===== src/rtl/ws2812_tx.sv =====
// WS2812 serial LED transmitter: 4-byte FIFO, MSB-first bit shaping and latch/reset low time.
// Register map: 0x0 push / status, 0x1 control (latch, clear overflow, flush) / latch_pend.
module ws2812_tx #(
   parameter int T0H_CYC = 22,
   parameter int T1H_CYC = 45,
   parameter int BIT_CYC = 80,
   parameter int RES_CYC = 3840
) (
   input  logic       clk,
   input  logic       rst,
   input  logic [3:0] address,
   input  logic [7:0] data_in,
   input  logic       data_write,
   output logic [7:0] data_out,
   output logic [7:0] uo_out
);

   localparam logic [11:0] T0H_LAST = 12'(T0H_CYC - 1);
   localparam logic [11:0] T1H_LAST = 12'(T1H_CYC - 1);
   localparam logic [11:0] BIT_LAST = 12'(BIT_CYC - 1);
   localparam logic [11:0] RES_LAST = 12'(RES_CYC - 1);

   typedef enum logic [1:0] {IDLE, HIGH, LOW, LATCH} state_t;

   state_t      state_reg;
   logic [7:0]  fifo_mem [4];
   logic [1:0]  wr_ptr_reg;
   logic [1:0]  rd_ptr_reg;
   logic [2:0]  level_reg;
   logic        overflow_reg;
   logic        latch_pend_reg;
   logic        dout_reg;
   logic        busy_reg;
   logic [7:0]  shift_reg;
   logic [2:0]  bit_cnt_reg;
   logic [11:0] cnt_reg;

   logic        fifo_empty;
   logic        fifo_full;
   logic        wr_data;
   logic        wr_ctrl;
   logic        latch_set;
   logic        ovf_clr;
   logic        flush;
   logic        bit_end;
   logic        byte_end;
   logic        latch_done;
   logic        pop;
   logic        push_ok;
   logic        push_drop;
   logic [11:0] high_last;
   logic [2:0]  level_next;

   always_comb begin
      fifo_empty = (level_reg == 3'd0);
      fifo_full  = (level_reg == 3'd4);
      wr_data    = data_write && (address == 4'h0);
      wr_ctrl    = data_write && (address == 4'h1);
      latch_set  = wr_ctrl && data_in[0];
      ovf_clr    = wr_ctrl && data_in[1];
      flush      = wr_ctrl && data_in[2];
      high_last  = shift_reg[7] ? T1H_LAST : T0H_LAST;
      bit_end    = (state_reg == LOW) && (cnt_reg == BIT_LAST);
      byte_end   = bit_end && (bit_cnt_reg == 3'd7);
      latch_done = (state_reg == LATCH) && (cnt_reg == RES_LAST);
      // A pop frees a slot in the same cycle, so a push into a full FIFO can still land.
      pop        = !fifo_empty && ((state_reg == IDLE) || byte_end);
      push_ok    = wr_data && (!fifo_full || pop);
      push_drop  = wr_data && !push_ok;
      level_next = level_reg + 3'(push_ok) - 3'(pop);
   end

   always_ff @(posedge clk) begin
      if (push_ok) begin
         fifo_mem[wr_ptr_reg] <= data_in;
      end
   end

   always_ff @(posedge clk) begin
      if (rst) begin
         wr_ptr_reg   <= 2'd0;
         rd_ptr_reg   <= 2'd0;
         level_reg    <= 3'd0;
         overflow_reg <= 1'b0;
      end else begin
         if (push_ok) begin
            wr_ptr_reg <= wr_ptr_reg + 2'd1;
         end
         // Flush and push cannot coincide (different addresses), so rd_ptr may snap to wr_ptr.
         if (flush) begin
            rd_ptr_reg <= wr_ptr_reg;
            level_reg  <= 3'd0;
         end else begin
            if (pop) begin
               rd_ptr_reg <= rd_ptr_reg + 2'd1;
            end
            level_reg <= level_next;
         end
         if (push_drop) begin
            overflow_reg <= 1'b1;
         end else if (ovf_clr) begin
            overflow_reg <= 1'b0;
         end
      end
   end

   always_ff @(posedge clk) begin
      if (rst) begin
         state_reg      <= IDLE;
         latch_pend_reg <= 1'b0;
         dout_reg       <= 1'b0;
         busy_reg       <= 1'b0;
         shift_reg      <= 8'h00;
         bit_cnt_reg    <= 3'd0;
         cnt_reg        <= 12'd0;
      end else begin
         // A new request in the exit cycle of LATCH wins over the clear.
         if (latch_set) begin
            latch_pend_reg <= 1'b1;
         end else if (latch_done) begin
            latch_pend_reg <= 1'b0;
         end

         case (state_reg)
            IDLE: begin
               if (pop) begin
                  shift_reg   <= fifo_mem[rd_ptr_reg];
                  bit_cnt_reg <= 3'd0;
                  cnt_reg     <= 12'd0;
                  state_reg   <= HIGH;
                  dout_reg    <= 1'b1;
                  busy_reg    <= 1'b1;
               end else if (latch_pend_reg) begin
                  cnt_reg   <= 12'd0;
                  state_reg <= LATCH;
                  dout_reg  <= 1'b0;
                  busy_reg  <= 1'b1;
               end
            end

            HIGH: begin
               cnt_reg <= cnt_reg + 12'd1;
               if (cnt_reg == high_last) begin
                  state_reg <= LOW;
                  dout_reg  <= 1'b0;
               end
            end

            LOW: begin
               if (bit_end) begin
                  cnt_reg <= 12'd0;
                  if (!byte_end) begin
                     shift_reg   <= {shift_reg[6:0], 1'b0};
                     bit_cnt_reg <= bit_cnt_reg + 3'd1;
                     state_reg   <= HIGH;
                     dout_reg    <= 1'b1;
                  end else if (pop) begin
                     shift_reg   <= fifo_mem[rd_ptr_reg];
                     bit_cnt_reg <= 3'd0;
                     state_reg   <= HIGH;
                     dout_reg    <= 1'b1;
                  end else if (latch_pend_reg) begin
                     state_reg <= LATCH;
                  end else begin
                     state_reg <= IDLE;
                     busy_reg  <= 1'b0;
                  end
               end else begin
                  cnt_reg <= cnt_reg + 12'd1;
               end
            end

            LATCH: begin
               if (latch_done) begin
                  cnt_reg   <= 12'd0;
                  state_reg <= IDLE;
                  busy_reg  <= 1'b0;
               end else begin
                  cnt_reg <= cnt_reg + 12'd1;
               end
            end

            default: begin
               state_reg <= IDLE;
               dout_reg  <= 1'b0;
               busy_reg  <= 1'b0;
            end
         endcase
      end
   end

   always_comb begin
      data_out = 8'h00;
      case (address)
         4'h0:    data_out = {1'b0, level_reg, overflow_reg, fifo_empty, fifo_full, busy_reg};
         4'h1:    data_out = {7'b0, latch_pend_reg};
         default: data_out = 8'h00;
      endcase
   end

   assign uo_out = {6'b0, busy_reg, dout_reg};

endmodule


===== config.mk =====
export PLATFORM = asap7
export DESIGN_NAME = ws2812_tx
export DESIGN_NICKNAME = d
export VERILOG_FILES = /design/src/rtl/ws2812_tx.sv
export SDC_FILE = /design/constraint.sdc
export NUM_CORES = 1
export LEC_CHECK = 0
export ABC_AREA = 1
export BUFFER_PORTS_ARGS = -buffer_cell BUFx3_ASAP7_75t_R
export CAP_MARGIN = 20
export CORE_MARGIN = 0.5
export CORE_UTILIZATION = 25
export CORNER = TC
export CTS_CLUSTER_DIAMETER = 10
export CTS_CLUSTER_SIZE = 8
export DETAILED_ROUTE_END_ITERATION = 8
export PLACE_DENSITY = 0.51
export RECOVER_POWER = 25
export SLEW_MARGIN = 30
export SYNTH_ARGS = -nofsm -noshare
export SYNTH_HDL_FRONTEND = slang
export SYNTH_SLANG_ARGS = --single-unit
export TNS_END_PERCENT = 10

===== constraint.sdc =====
# times in ps, capacitances in fF
create_clock -name clk -period 370 [get_ports clk]
set_input_delay 37 -clock clk [delete_from_list [all_inputs] [get_ports clk]]
set_output_delay 37 -clock clk [all_outputs]
set_load 10 [all_outputs]

## Word-level counts from Yosys, hierarchy flattened

Memory sizes are Yosys's and may differ from the RTL's. A register that Yosys moved wholly into a read port is not among the register bits.
Index checks and enable logic that the tools add are counted.

| operators by class | value |
|---|---|
| $add $sub $neg | 6 |
| equal/unequal tests | 17 |
| multiplexer cells | 48 |
| reduce and logical (&&, ||, !) cells | 30 |

Operators by type and width:

| operator | number |
|---|---|
| 12-bit 2-to-1 mux | 4 |
| 12-bit one-hot mux with 4 select lines | 1 |
| 2-bit 2-to-1 mux | 12 |
| 8-bit 2-to-1 mux | 3 |
| 1-bit 2-to-1 mux | 18 |
| 8-bit one-hot mux with 2 select lines | 1 |
| 7-bit one-hot mux with 2 select lines | 1 |
| 12-bit by 1-bit adder with 12-bit output (second input constant) | 1 |
| 12-bit == test (second input constant) | 1 |
| 12-bit by 6-bit == test with 1-bit output | 1 |
| 12-bit by 7-bit == test with 1-bit output (second input constant) | 1 |
| 2-bit != test (second input constant) | 6 |
| 1-bit logical AND | 11 |
| 3-bit 2-to-1 mux | 3 |
| 2-bit one-hot mux with 4 select lines | 1 |
| 2-bit nonzero test | 4 |
| 7-bit AND reduction | 1 |
| 3-bit == test (second input constant) | 2 |
| 6-bit 2-to-1 mux | 1 |
| 3-bit != test (second input constant) | 2 |
| 1-bit one-hot mux with 3 select lines | 2 |
| 3-bit one-hot mux with 2 select lines | 1 |
| 3-bit nonzero test | 2 |
| 5-bit AND reduction | 1 |
| 15 further kinds | 20 |

| storage, ports and cells | value |
|---|---|
| bits in registers | 36 |
| memory bits (writable) | 32 |
| input port bits | 15 |
| output and inout port bits | 16 |
| memories | 1 |

Memories:

| memory | words | width | read ports | clocked after memory_dff | wr ports | line | source |
|---|---|---|---|---|---|---|---|
| fifo_mem | 4 | 8 | 1 | 1 | 1 | 26 | `logic [7:0] fifo_mem [4];` |

## Depth between registers and ports, before layout

Gate-level depths: netlist of run 1.

| depth | value |
|---|---|
| depth after elaboration | 10 |
| depth in mapped cells | 14 |
| mapped depth without buffers | 12 |

## Worst setup path before layout of run 1

No wires, ideal clock.

| timing | value |
|---|---|
| kind | register -> register |
| start | reg state_reg[1] |
| end | reg level_reg[2] |
| arrival time | 360.2 ps |
| setup slack | -10.9 ps |
| cell stages (with the launch flop) | 14 |
| buffers on the path | 1 |
| path through | DFFHQNx1 > INVx2 > NAND2x2 > NOR3x2 > NAND2x2 > OAI21x1 > NAND2x1 > BUFx2 > NOR2x1 > OA21x2 > FAx1 > XOR2x2 > XOR2x2 > NOR2x1 |

| on the way | value |
|---|---|
| cells in the longest elaborated chain, start to end | 9 |
| elaborated cells on any way between the ends | 10 |
| those cells by class | add/sub: 2; eq/ne: 1; reduce/logical: 7 |

RTL lines:

| what | line | source |
|---|---|---|
| from (decl) | 25 | `state_t state_reg;` |
| from (signal assigned) | 109 | `state_reg <= IDLE;` |
| from (signal assigned) | 130 | `state_reg <= HIGH;` |
| from (signal assigned) | 135 | `state_reg <= LATCH;` |
| 2-bit == test | 63 | `bit_end = (state_reg == LOW) && (cnt_reg == BIT_LAST);` |
| 1-bit logical AND | 63 |  |
| 1-bit logical AND | 64 | `byte_end = bit_end && (bit_cnt_reg == 3'd7);` |
| 1-bit logical OR (*) | 67 | `pop = !fifo_empty && ((state_reg == IDLE) \|\| byte_end);` |
| 1-bit logical AND (*) | 67 |  |
| 1-bit logical OR | 68 | `push_ok = wr_data && (!fifo_full \|\| pop);` |
| 1-bit logical AND | 68 |  |
| 3-bit by 1-bit adder with 3-bit output | 70 | `level_next = level_reg + 3'(push_ok) - 3'(pop);` |
| 3-bit by 1-bit subtractor with 3-bit output (*) | 70 |  |
| to (signal assigned) | 97 | `level_reg <= level_next;` |
| to (decl) | 29 | `logic [2:0] level_reg;` |

Every way passes the cells marked *; elsewhere a longest branch is shown, timed or not.
A chain may end at the register's enable or synchronous reset.

## Worst setup path after layout of run 1

| timing | value |
|---|---|
| start | reg cnt_reg[1] |
| end | reg level_reg[2] |

| on the way | value |
|---|---|
| cells in the longest elaborated chain, start to end | 9 |

RTL lines:

| what | line | source |
|---|---|---|
| from (decl) | 36 | `logic [11:0] cnt_reg;` |
| from (signal assigned) | 142 | `cnt_reg <= cnt_reg + 12'd1;` |
| from (signal assigned) | 169 | `cnt_reg <= cnt_reg + 12'd1;` |
| from (signal assigned) | 179 | `cnt_reg <= cnt_reg + 12'd1;` |
| 12-bit by 7-bit == test with 1-bit output (*) | 63 |  |
| 1-bit logical AND (*) | 63 |  |
| 1-bit logical AND (*) | 64 |  |
| 1-bit logical OR (*) | 67 |  |
| 1-bit logical AND (*) | 67 |  |
| 1-bit logical OR | 68 |  |
| 1-bit logical AND | 68 |  |
| 3-bit by 1-bit adder with 3-bit output | 70 |  |
| 3-bit by 1-bit subtractor with 3-bit output (*) | 70 |  |

Marked as above.

==> results of run 1 <==
==> routing by layer <==
| layer | part of all wire (%) | track usage (%) | vias up | wire length (µm) |
|---|---|---|---|---|
| M1 | - | - | 1631 | - |
| M2 | 42 | 11.9 | 2115 | 467 |
| M3 | 51 | 11.0 | 127 | 565 |
| M4 | 5.1 | 1.67 | 31 | 57 |
| M5 | 2.2 | 1.25 | 0 | 24 |
| M6 | 0 | 0 | 0 | 0 |
| M7 | 0 | 0 | - | 0 |
==> area by class of cell <==
| cell class | instances | area share (%) |
|---|---|---|
| well taps | 112 | 4.89 |
| inverters | 72 | 4.83 |
| multi-input cells | 310 | 49.3 |
| clock inverters | 4 | 0.590 |
| tie cells | 7 | 0.459 |
| repair buffers | 53 | 6.55 |
| clock buffers | 12 | 2.80 |
| flip-flops and latches | 70 | 30.6 |
==> cells by family (layout without fill, tap and decap cells) <==
family                   Yosys count  after routing  synth area share [%]
adder cells (fa/ha/maj)            1              1                 0.346
other                              1              7                0.0741
XOR/XNOR                           5              5                  1.36
buffers and inverters            100            141                  9.65
AO/OA/AOI/OAI                    154            154                  28.4
AND/OR/NAND/NOR                  150            150                  25.6
flip-flops                        70             70                  34.6
==> cells in the mapped netlist, types with 3 or more instances <==
master    number  area, µm²
AND2x2        15       1.31
AND2x4         3      0.437
AND3x1         6      0.525
AND4x1        10       1.02
AO21x1        38       3.32
AO21x2         8      0.816
AOI21x1       27       3.15
BUFx2         19       1.39
BUFx3          4      0.350
BUFx6f         3      0.437
DFFHQNx1      70       20.4
INVx1         68       2.97
INVx2          3      0.175
NAND2x1       44       3.85
NAND2x2        9       1.31
NAND3x1        5      0.802
NOR2x1        39       3.41
NOR2x2         6      0.875
OA21x2        16       1.63
OA22x2         7       1.02
OAI21x1       55       6.42
OR4x1          5      0.510
XNOR2x2        3      0.481
==> layout by cell type, fill, tap and decap left out, types with 6 or more instances in the layout <==
master    synthesis  routed
NOR2x2            6       7
OA22x2            7       7
AND4x1           10      10
NOR2x1           39      38
AND2x2           15      15
OA21x2           16      16
NAND2x1          44      45
NAND2x2           9       8
INVx1            68      69
BUFx4             0       9
DFFHQNx1         70      70
BUFx2            19      19
AO21x1           38      38
TIELOx1           1       7
OAI21x1          55      55
AO21x2            8       8
AND3x1            6       6
BUFx3             4      35
AOI21x1          27      27
==> critical path, stage by stage (launching register included) <==
cell and delay [ps]:
DFFHQNx1 74, NOR2x2 21, NAND2x1 19, NOR2x2 17, NAND2x1 22, OAI21x1 21, NAND2x1 24, NOR2x2 18
OA21x2 28, FAx1 23, XOR2x2 32, XOR2x2 28, NOR2x1 11
==> stage by stage <==
| stage | total power, µW | hold slack [ps] |
|---|---|---|
| after floorplan | 670 | 48.4 |
| after global placement | 717 | 61.4 |
| after detailed placement | 719 | 61.7 |
| after CTS | 912 | 6.56 |
| after global routing | 936 | 4.48 |
| final | 903 | 7.69 |
==> power breakdown <==
part	switching [µW]	total [µW]	internal [µW]
registers	26.9	311	284
logic	223	395	172
clock network	91.1	197	106
total	341	903	562
==> worst max-delay path by stage <==
stage                              start                       to  cells past startpoint
6_report         cnt_reg[1]$_SDFFE_PP0P_  level_reg[2]$_SDFF_PP0_                     12
5_1_grt          cnt_reg[1]$_SDFFE_PP0P_  level_reg[2]$_SDFF_PP0_                     12
4_1_cts        state_reg[0]$_SDFFE_PP0P_  level_reg[2]$_SDFF_PP0_                     11
3_5_place_dp     cnt_reg[1]$_SDFFE_PP0P_  level_reg[2]$_SDFF_PP0_                     12
3_3_place_gp     cnt_reg[1]$_SDFFE_PP0P_  level_reg[2]$_SDFF_PP0_                     12
2_1_floorplan  state_reg[1]$_SDFFE_PP0P_  level_reg[2]$_SDFF_PP0_                     12
==> reports/metrics.cfg, run 1 <==
[placement]
place_ws_ps=21.6
place_inst=615
portBuffers=23
postPlaceCellArea_um2=64.0
routabilityCongestion=0.559
dp_hpwl_um=842

[timing]
period_minus_slack_ps=351
final.setup.tns_ps=0
worst_slack_ps=19.5
finalCritPeriodShare_pct=94.7
setup_viol=0
grt_setup_unrepaired=no
drv_slew=0
tightest_slew_ps=147
max_freq_mhz=2850
final_hold_viol_count=0
clock_skew_ps=4.47
relSlewSlack_pct=54.2

[logic_synthesis]
synthCells=481
avgSynthCellArea_um2=0.123
ys_seq_elements=70
ys_seq_area_share_pct=34.6
synth_area_um2=59.1
async_flop_share_pct=0
synth-main-ff-cell=DFFHQNx1
ys_types=37
ys.warnings.count=1

[route]
drc=0
vias=3904
drtPass1Iterations=3
wl_per_cell_um=1.74
ant_nets=0
first_iter_violations=51
vias_per_cell=6.10
wl_um=1120

[setup_path]
r2r_slack_ps=19
r2r-start=cnt_reg[1]$_SDFFE_PP0P_
endpoint_kind=register
crit_fanout=4
reg2reg_depth=12
cp.required_ps=424
start_kind=register
arrival_ps=405
reg2reg_to=level_reg[2]$_SDFF_PP0_
crit_type=register to register

[finish]
n_fill_cell=1068
largest_register_ffs=32
multi_input_area_um2=32.9
postLayoutCellArea_um2=66.7
fin_nets=539
drive_above_1_share_pct=27.5
areaGrowthSynthToFinish_pct=13.0
fin_util_pct=28.9
regArea_um2=20.4
fin_cells=640
n_antenna_cell=0

[clock_tree]
path_clk_slew_ps=25
cts.sinks=70
root_buffer=BUFx4
cts_hold_buf=9
numCtsBuffers=9
clock_latency_ps=65
htreeDepth=3
clk_path_buf_depth=2
cts_tree=built
cts_setup_buffers=0
postCtsResizedCells=0

[hold_path]
hold_end=busy_reg$_SDFFE_PP0P_
hold_path_class=input pin to register
whs_path_depth=3
min_from=rst

[power_and_ir_drop]
vdd.ir_drop.worst_mv=5.12
powerDensity_nw_per_um2=13500
leakagePower_uw=0.0582

[global_route]
grt_pass1_wl_um=1790
grt_max_degree=18
grtUsageTotal_pct=5.32
grt_overflow=0
first_global_vias=3878

[die]
rows=56
fp.dieH_um=16.4
fp.dieW_um=16.4
start_util_pct=25.6
io_pins=31
core_um2=231
die_area_um2=268

[status]
status=finished clean

[job]
maxCapViolCount=0

Power figures use the tool's default switching activity.
==> run 2: changes to the inputs <==
--- a/config.mk
+++ b/config.mk
@@ -14,8 +14,10 @@
 export CTS_CLUSTER_DIAMETER = 10
 export CTS_CLUSTER_SIZE = 8
 export DETAILED_ROUTE_END_ITERATION = 8
-export PLACE_DENSITY = 0.51
+export GPL_TIMING_DRIVEN = 1
+export PLACE_DENSITY_LB_ADDON = 0.05
 export RECOVER_POWER = 25
+export REMOVE_ABC_BUFFERS = 1
 export SLEW_MARGIN = 30
 export SYNTH_ARGS = -nofsm -noshare
 export SYNTH_HDL_FRONTEND = slang
==> run 2 against run 1 <==
Clock power about the same; combinational power about the same; largest cell class unchanged; non-clock buffer count up 2; final area about the same; critical path type unchanged; count of clock-buffer cells in the layout unchanged.
==> reports/metrics.cfg, run 2 (same netlist as run 1, synthesis figures left out) <==
[timing]
relSlewSlack_pct=51.2
whs_ps=5.85
final_hold_viol_count=0
setup_viol=0
max_freq_mhz=2910
clock_skew_ps=4.52
grt_setup_unrepaired=no
period_minus_slack_ps=343
tightest_slew_ps=156
finalCritPeriodShare_pct=92.7
drv_slew=0

[setup_path]
crit_fanout=8
start_kind=register
arrival_ps=395
r2r_slack_ps=27
crit_type=register to register
reg2reg_to=fifo_mem[1][5]$_DFFE_PP_
endpoint_kind=register
r2r-start=state_reg[0]$_SDFFE_PP0P_
reg2reg_depth=9
cp.required_ps=422

[finish]
fin_nets=541
largest_register_ffs=32
final_common_cell=DFFHQNx1
mostFrequentLayoutCells=70 x DFFHQNx1, 69 x INVx1, 55 x OAI21x1
areaGrowthSynthToFinish_pct=13.1
n_fill_cell=1137
n_antenna_cell=0
drive_above_1_share_pct=27.5

[hold_path]
hold_end=dout_reg$_SDFFE_PP0P_
min_from=rst
hold_path_class=input pin to register
whs_path_depth=3

[global_route]
grt_overflow=0
grt_pass1_wl_um=1960
grtUsageTotal_pct=6.04
first_global_vias=3715
grt_max_degree=17

[clock_tree]
cts_setup_buffers=0
postCtsResizedCells=0
htreeDepth=3
numCtsBuffers=9
root_buffer=BUFx4
cts_tree=built
clk_path_buf_depth=2
cts_hold_buf=9
path_clk_slew_ps=26
clock_latency_ps=66
cts.sinks=70

[route]
vias=3910
vias_per_cell=6.09
wl_um=1250
drtPass1Iterations=3
first_iter_violations=56
wl_per_cell_um=1.94
ant_nets=0
drc=0

[power_and_ir_drop]
leakagePower_uw=0.0585
p_total_uw=907
powerDensity_nw_per_um2=13600
vdd.ir_drop.worst_mv=3.35

[job]
maxCapViolCount=0

[die]
fp.dieW_um=16.4
rows=56
core_um2=231
start_util_pct=25.6
die_area_um2=268
fp.dieH_um=16.4
io_pins=31

[placement]
dp_hpwl_um=936
routabilityCongestion=0.537
portBuffers=23

[status]
status=finished clean

-- run 2: worst max path at each step --
stage / start / endpoint / slack [ps] / cells past startpoint
3_3_place_gp: state_reg[0]$_SDFFE_PP0P_ / level_reg[2]$_SDFF_PP0_ / 26 / 11
4_1_cts: state_reg[0]$_SDFFE_PP0P_ / level_reg[2]$_SDFF_PP0_ / 26 / 11
5_1_grt: state_reg[0]$_SDFFE_PP0P_ / fifo_mem[1][5]$_DFFE_PP_ / 9 / 9
3_5_place_dp: state_reg[0]$_SDFFE_PP0P_ / level_reg[2]$_SDFF_PP0_ / 23 / 11
2_1_floorplan: cnt_reg[8]$_SDFFE_PP0P_ / level_reg[2]$_SDFF_PP0_ / -20 / 12
6_report: state_reg[0]$_SDFFE_PP0P_ / fifo_mem[1][5]$_DFFE_PP_ / 27 / 9
-- run 2: worst max-delay path, stage by stage, from the launching register on --
cell and delay, ps:
DFFHQNx1 74, INVx1 40, NOR2x1 35, NAND3x1 22
NOR2x1 23, AOI21x1 27, AOI21x1 30, BUFx3 37
AO21x1 28, OAI21x1 9
-- run 2: per-layer routing --
layer / wire length, µm / GRT usage [%]
M4: 42 / 2.03
M7: 0 / 0
M5: 24 / 1.25
M3: 618 / 12.1
M2: 559 / 14.0
M6: 0 / 0
-- run 2: final cells by class --
cell class / count / area, µm² / share of cell area (%)
clock buffers: 12 / 1.87 / 2.79
flip-flops and latches: 70 / 20.4 / 30.6
repair buffers: 55 / 4.55 / 6.81
clock inverters: 4 / 0.394 / 0.589
multi-input cells: 310 / 32.8 / 49.1
tie cells: 7 / 0.306 / 0.458
inverters: 72 / 3.22 / 4.82
well taps: 112 / 3.27 / 4.89
-- run 2: per-stage QoR --
stage	std cells	instance area [µm²]	worst slack, ps	utilization [%]	TNS [ps]
final	642	66.8	26.9	28.9	0
after global routing	642	66.8	8.70	28.9	0
after CTS	642	67.1	25.6	29.0	0
after detailed placement	617	64.2	23.3	27.8	0
after global placement	617	64.2	26.0	27.8	0
after floorplan	459	56.9	-19.6	-	-19.6
-- run 2: where the power goes --
group          leakage (µW)  total [µW]  internal, µW  switching [µW]
Sequential           0.0155         310           284            25.6
Clock               0.00306         200           106            93.5
Combinational        0.0399         398           173             225
==> run 3: changes to the inputs <==
==> constraint.sdc (replaced) <==
# times in ps, capacitances in fF
create_clock -name clk -period 370 [get_ports clk]
set_input_delay 18.5 -clock clk [delete_from_list [all_inputs] [get_ports clk]]
set_output_delay 18.5 -clock clk [all_outputs]
set_load 0.5 [all_outputs]
==> run 3 against run 2 <==
Power is 1.3% lower; critical path depth is 2 higher; largest cell class unchanged; first-iteration DRC count is 23% lower; critical path type unchanged; largest power group unchanged; register-to-register slack worse by 2 ps; sequential share of layout area is 0.35 points lower; critical endpoint is now level_reg[2]$_SDFF_PP0_.
==> reports/metrics.cfg, run 3 (same netlist as run 1, synthesis figures left out) <==
[route]
drtPass1Iterations=2
wl_per_cell_um=1.94
wl_um=1270
wl_m3_um=626
first_iter_violations=43
vias_per_cell=6.09
m4WireLength_um=43
m2_length_um=572
drc=0
ant_nets=0
vias=3980

[setup_path]
r2r-start=state_reg[0]$_SDFFE_PP0P_
crit_path_end=level_reg[2]$_SDFF_PP0_
cp.required_ps=426
crit_type=register to register
reg2reg_depth=11
arrival_ps=400
r2r_slack_ps=25
endpoint_kind=register
start_kind=register
reg2reg_to=level_reg[2]$_SDFF_PP0_
setup.worst_path.start=state_reg[0]$_SDFFE_PP0P_
crit_fanout=4

[timing]
whs_ps=4.20
clock_skew_ps=4.58
drv_slew=0
finalCritPeriodShare_pct=93.1
setup_viol=0
period_minus_slack_ps=345
grt_setup_unrepaired=no
worst_slack_ps=25.4
final_hold_viol_count=0
relSlewSlack_pct=51.2
max_freq_mhz=2900
tightest_slew_ps=156

[finish]
n_antenna_cell=0
largest_register_ffs=32
mostFrequentLayoutCells=70 x DFFHQNx1, 69 x INVx1, 55 x OAI21x1
drive_above_1_share_pct=29.0
postLayoutCellArea_um2=67.6
fin_cells=653
fin_nets=552
final_common_cell=DFFHQNx1
n_fill_cell=1144
areaGrowthSynthToFinish_pct=14.4

[clock_tree]
root_buffer=BUFx4
clock_latency_ps=66
htreeDepth=3
numCtsBuffers=9
cts.sinks=70
cts_tree=built
clk_path_buf_depth=2
cts_setup_buffers=0
path_clk_slew_ps=26

[global_route]
first_global_vias=3801
grt_max_degree=17
grt_pass1_wl_um=1980
grt_overflow=0
grtUsageTotal_pct=6.12

[hold_path]
whs_path_depth=4
hold_path_class=input pin to register

[placement]
routabilityCongestion=0.537
postPlaceCellArea_um2=64.2
place_inst=617
portBuffers=23
place_ws_ps=23.3
dp_hpwl_um=936

[die]
rows=56
start_util_pct=25.6
die_area_um2=268
fp.dieH_um=16.4
fp.dieW_um=16.4
io_pins=31
core_um2=231

[power_and_ir_drop]
p_total_uw=896
powerDensity_nw_per_um2=13300
vdd.ir_drop.worst_mv=3.34
leakagePower_uw=0.0591

[job]
maxCapViolCount=0

[status]
status=finished clean

==> run 3: cell count changes in the layout (fill, tap and decap cells not counted) <==
cell,before,now
BUFx2,19,32
BUFx3,37,35
==> run 3: layout make-up <==
class	instances	area, µm²	share of cell area [%]
clock buffers	12	1.87	2.76
tie cells	7	0.306	0.453
clock inverters	4	0.394	0.583
flip-flops and latches	70	20.4	30.2
multi-input cells	310	32.8	48.5
inverters	72	3.22	4.77
well taps	112	3.27	4.83
repair buffers	66	5.32	7.88
==> run 3: what timing repair did <==
item | in CTS | in global routing
setup endpoints to repair | 0 | 0
endpoints found under the hold margin | 45 | 0
gates resized for setup | 0 | 0
hold buffers | 20 | 0
==> run 3: worst min path at each step <==
| stage | startpoint | slack, ps | endpoint |
|---|---|---|---|
| after global routing | data_in[2] | 0.6 | fifo_mem[2][2]$_DFFE_PP_ |
| after CTS | data_in[2] | 2 | fifo_mem[2][2]$_DFFE_PP_ |
| after floorplan | rst | 13 | bit_cnt_reg[1]$_SDFFE_PP0P_ |
| after detailed placement | data_in[3] | 46 | fifo_mem[0][3]$_DFFE_PP_ |
| after global placement | rst | 46 | state_reg[1]$_SDFFE_PP0P_ |
| final | data_in[2] | 4 | fifo_mem[2][2]$_DFFE_PP_ |
==> run 3: power breakdown <==
group | leakage (µW) | total (µW) | internal [µW] | switching [µW]
Sequential | 0.0155 | 310 | 284 | 25.7
Combinational | 0.0406 | 386 | 174 | 212
Clock | 0.00306 | 200 | 106 | 93.4
Total | 0.0591 | 896 | 564 | 331
==> run 3: metal layers <==
| metal | global-route usage (%) | part of all wire (%) |
|---|---|---|
| M4 | 2.03 | 3.4 |
| M7 | 0 | 0 |
| M2 | 14.2 | 45 |
| M3 | 12.2 | 49 |
| M6 | 0 | 0 |
| M5 | 1.25 | 2.0 |
==> run 3: critical path, stage by stage (launching register included) <==
cell      delay [ps]
DFFHQNx1          74
NAND2x2           29
NOR3x1            25
NAND2x2           23
OAI21x1           19
NAND2x1           20
NOR2x1            21
OA21x2            30
FAx1              23
XOR2x2            32
XOR2x2            27
NOR2x1            11
==> run 3: metrics by stage <==
step	utilization, %	setup TNS, ps
6_report	29.2	0
5_1_grt	29.2	0
4_1_cts	29.4	0
3_5_place_dp	27.8	0
3_3_place_gp	27.8	0
2_1_floorplan	-	-19.6
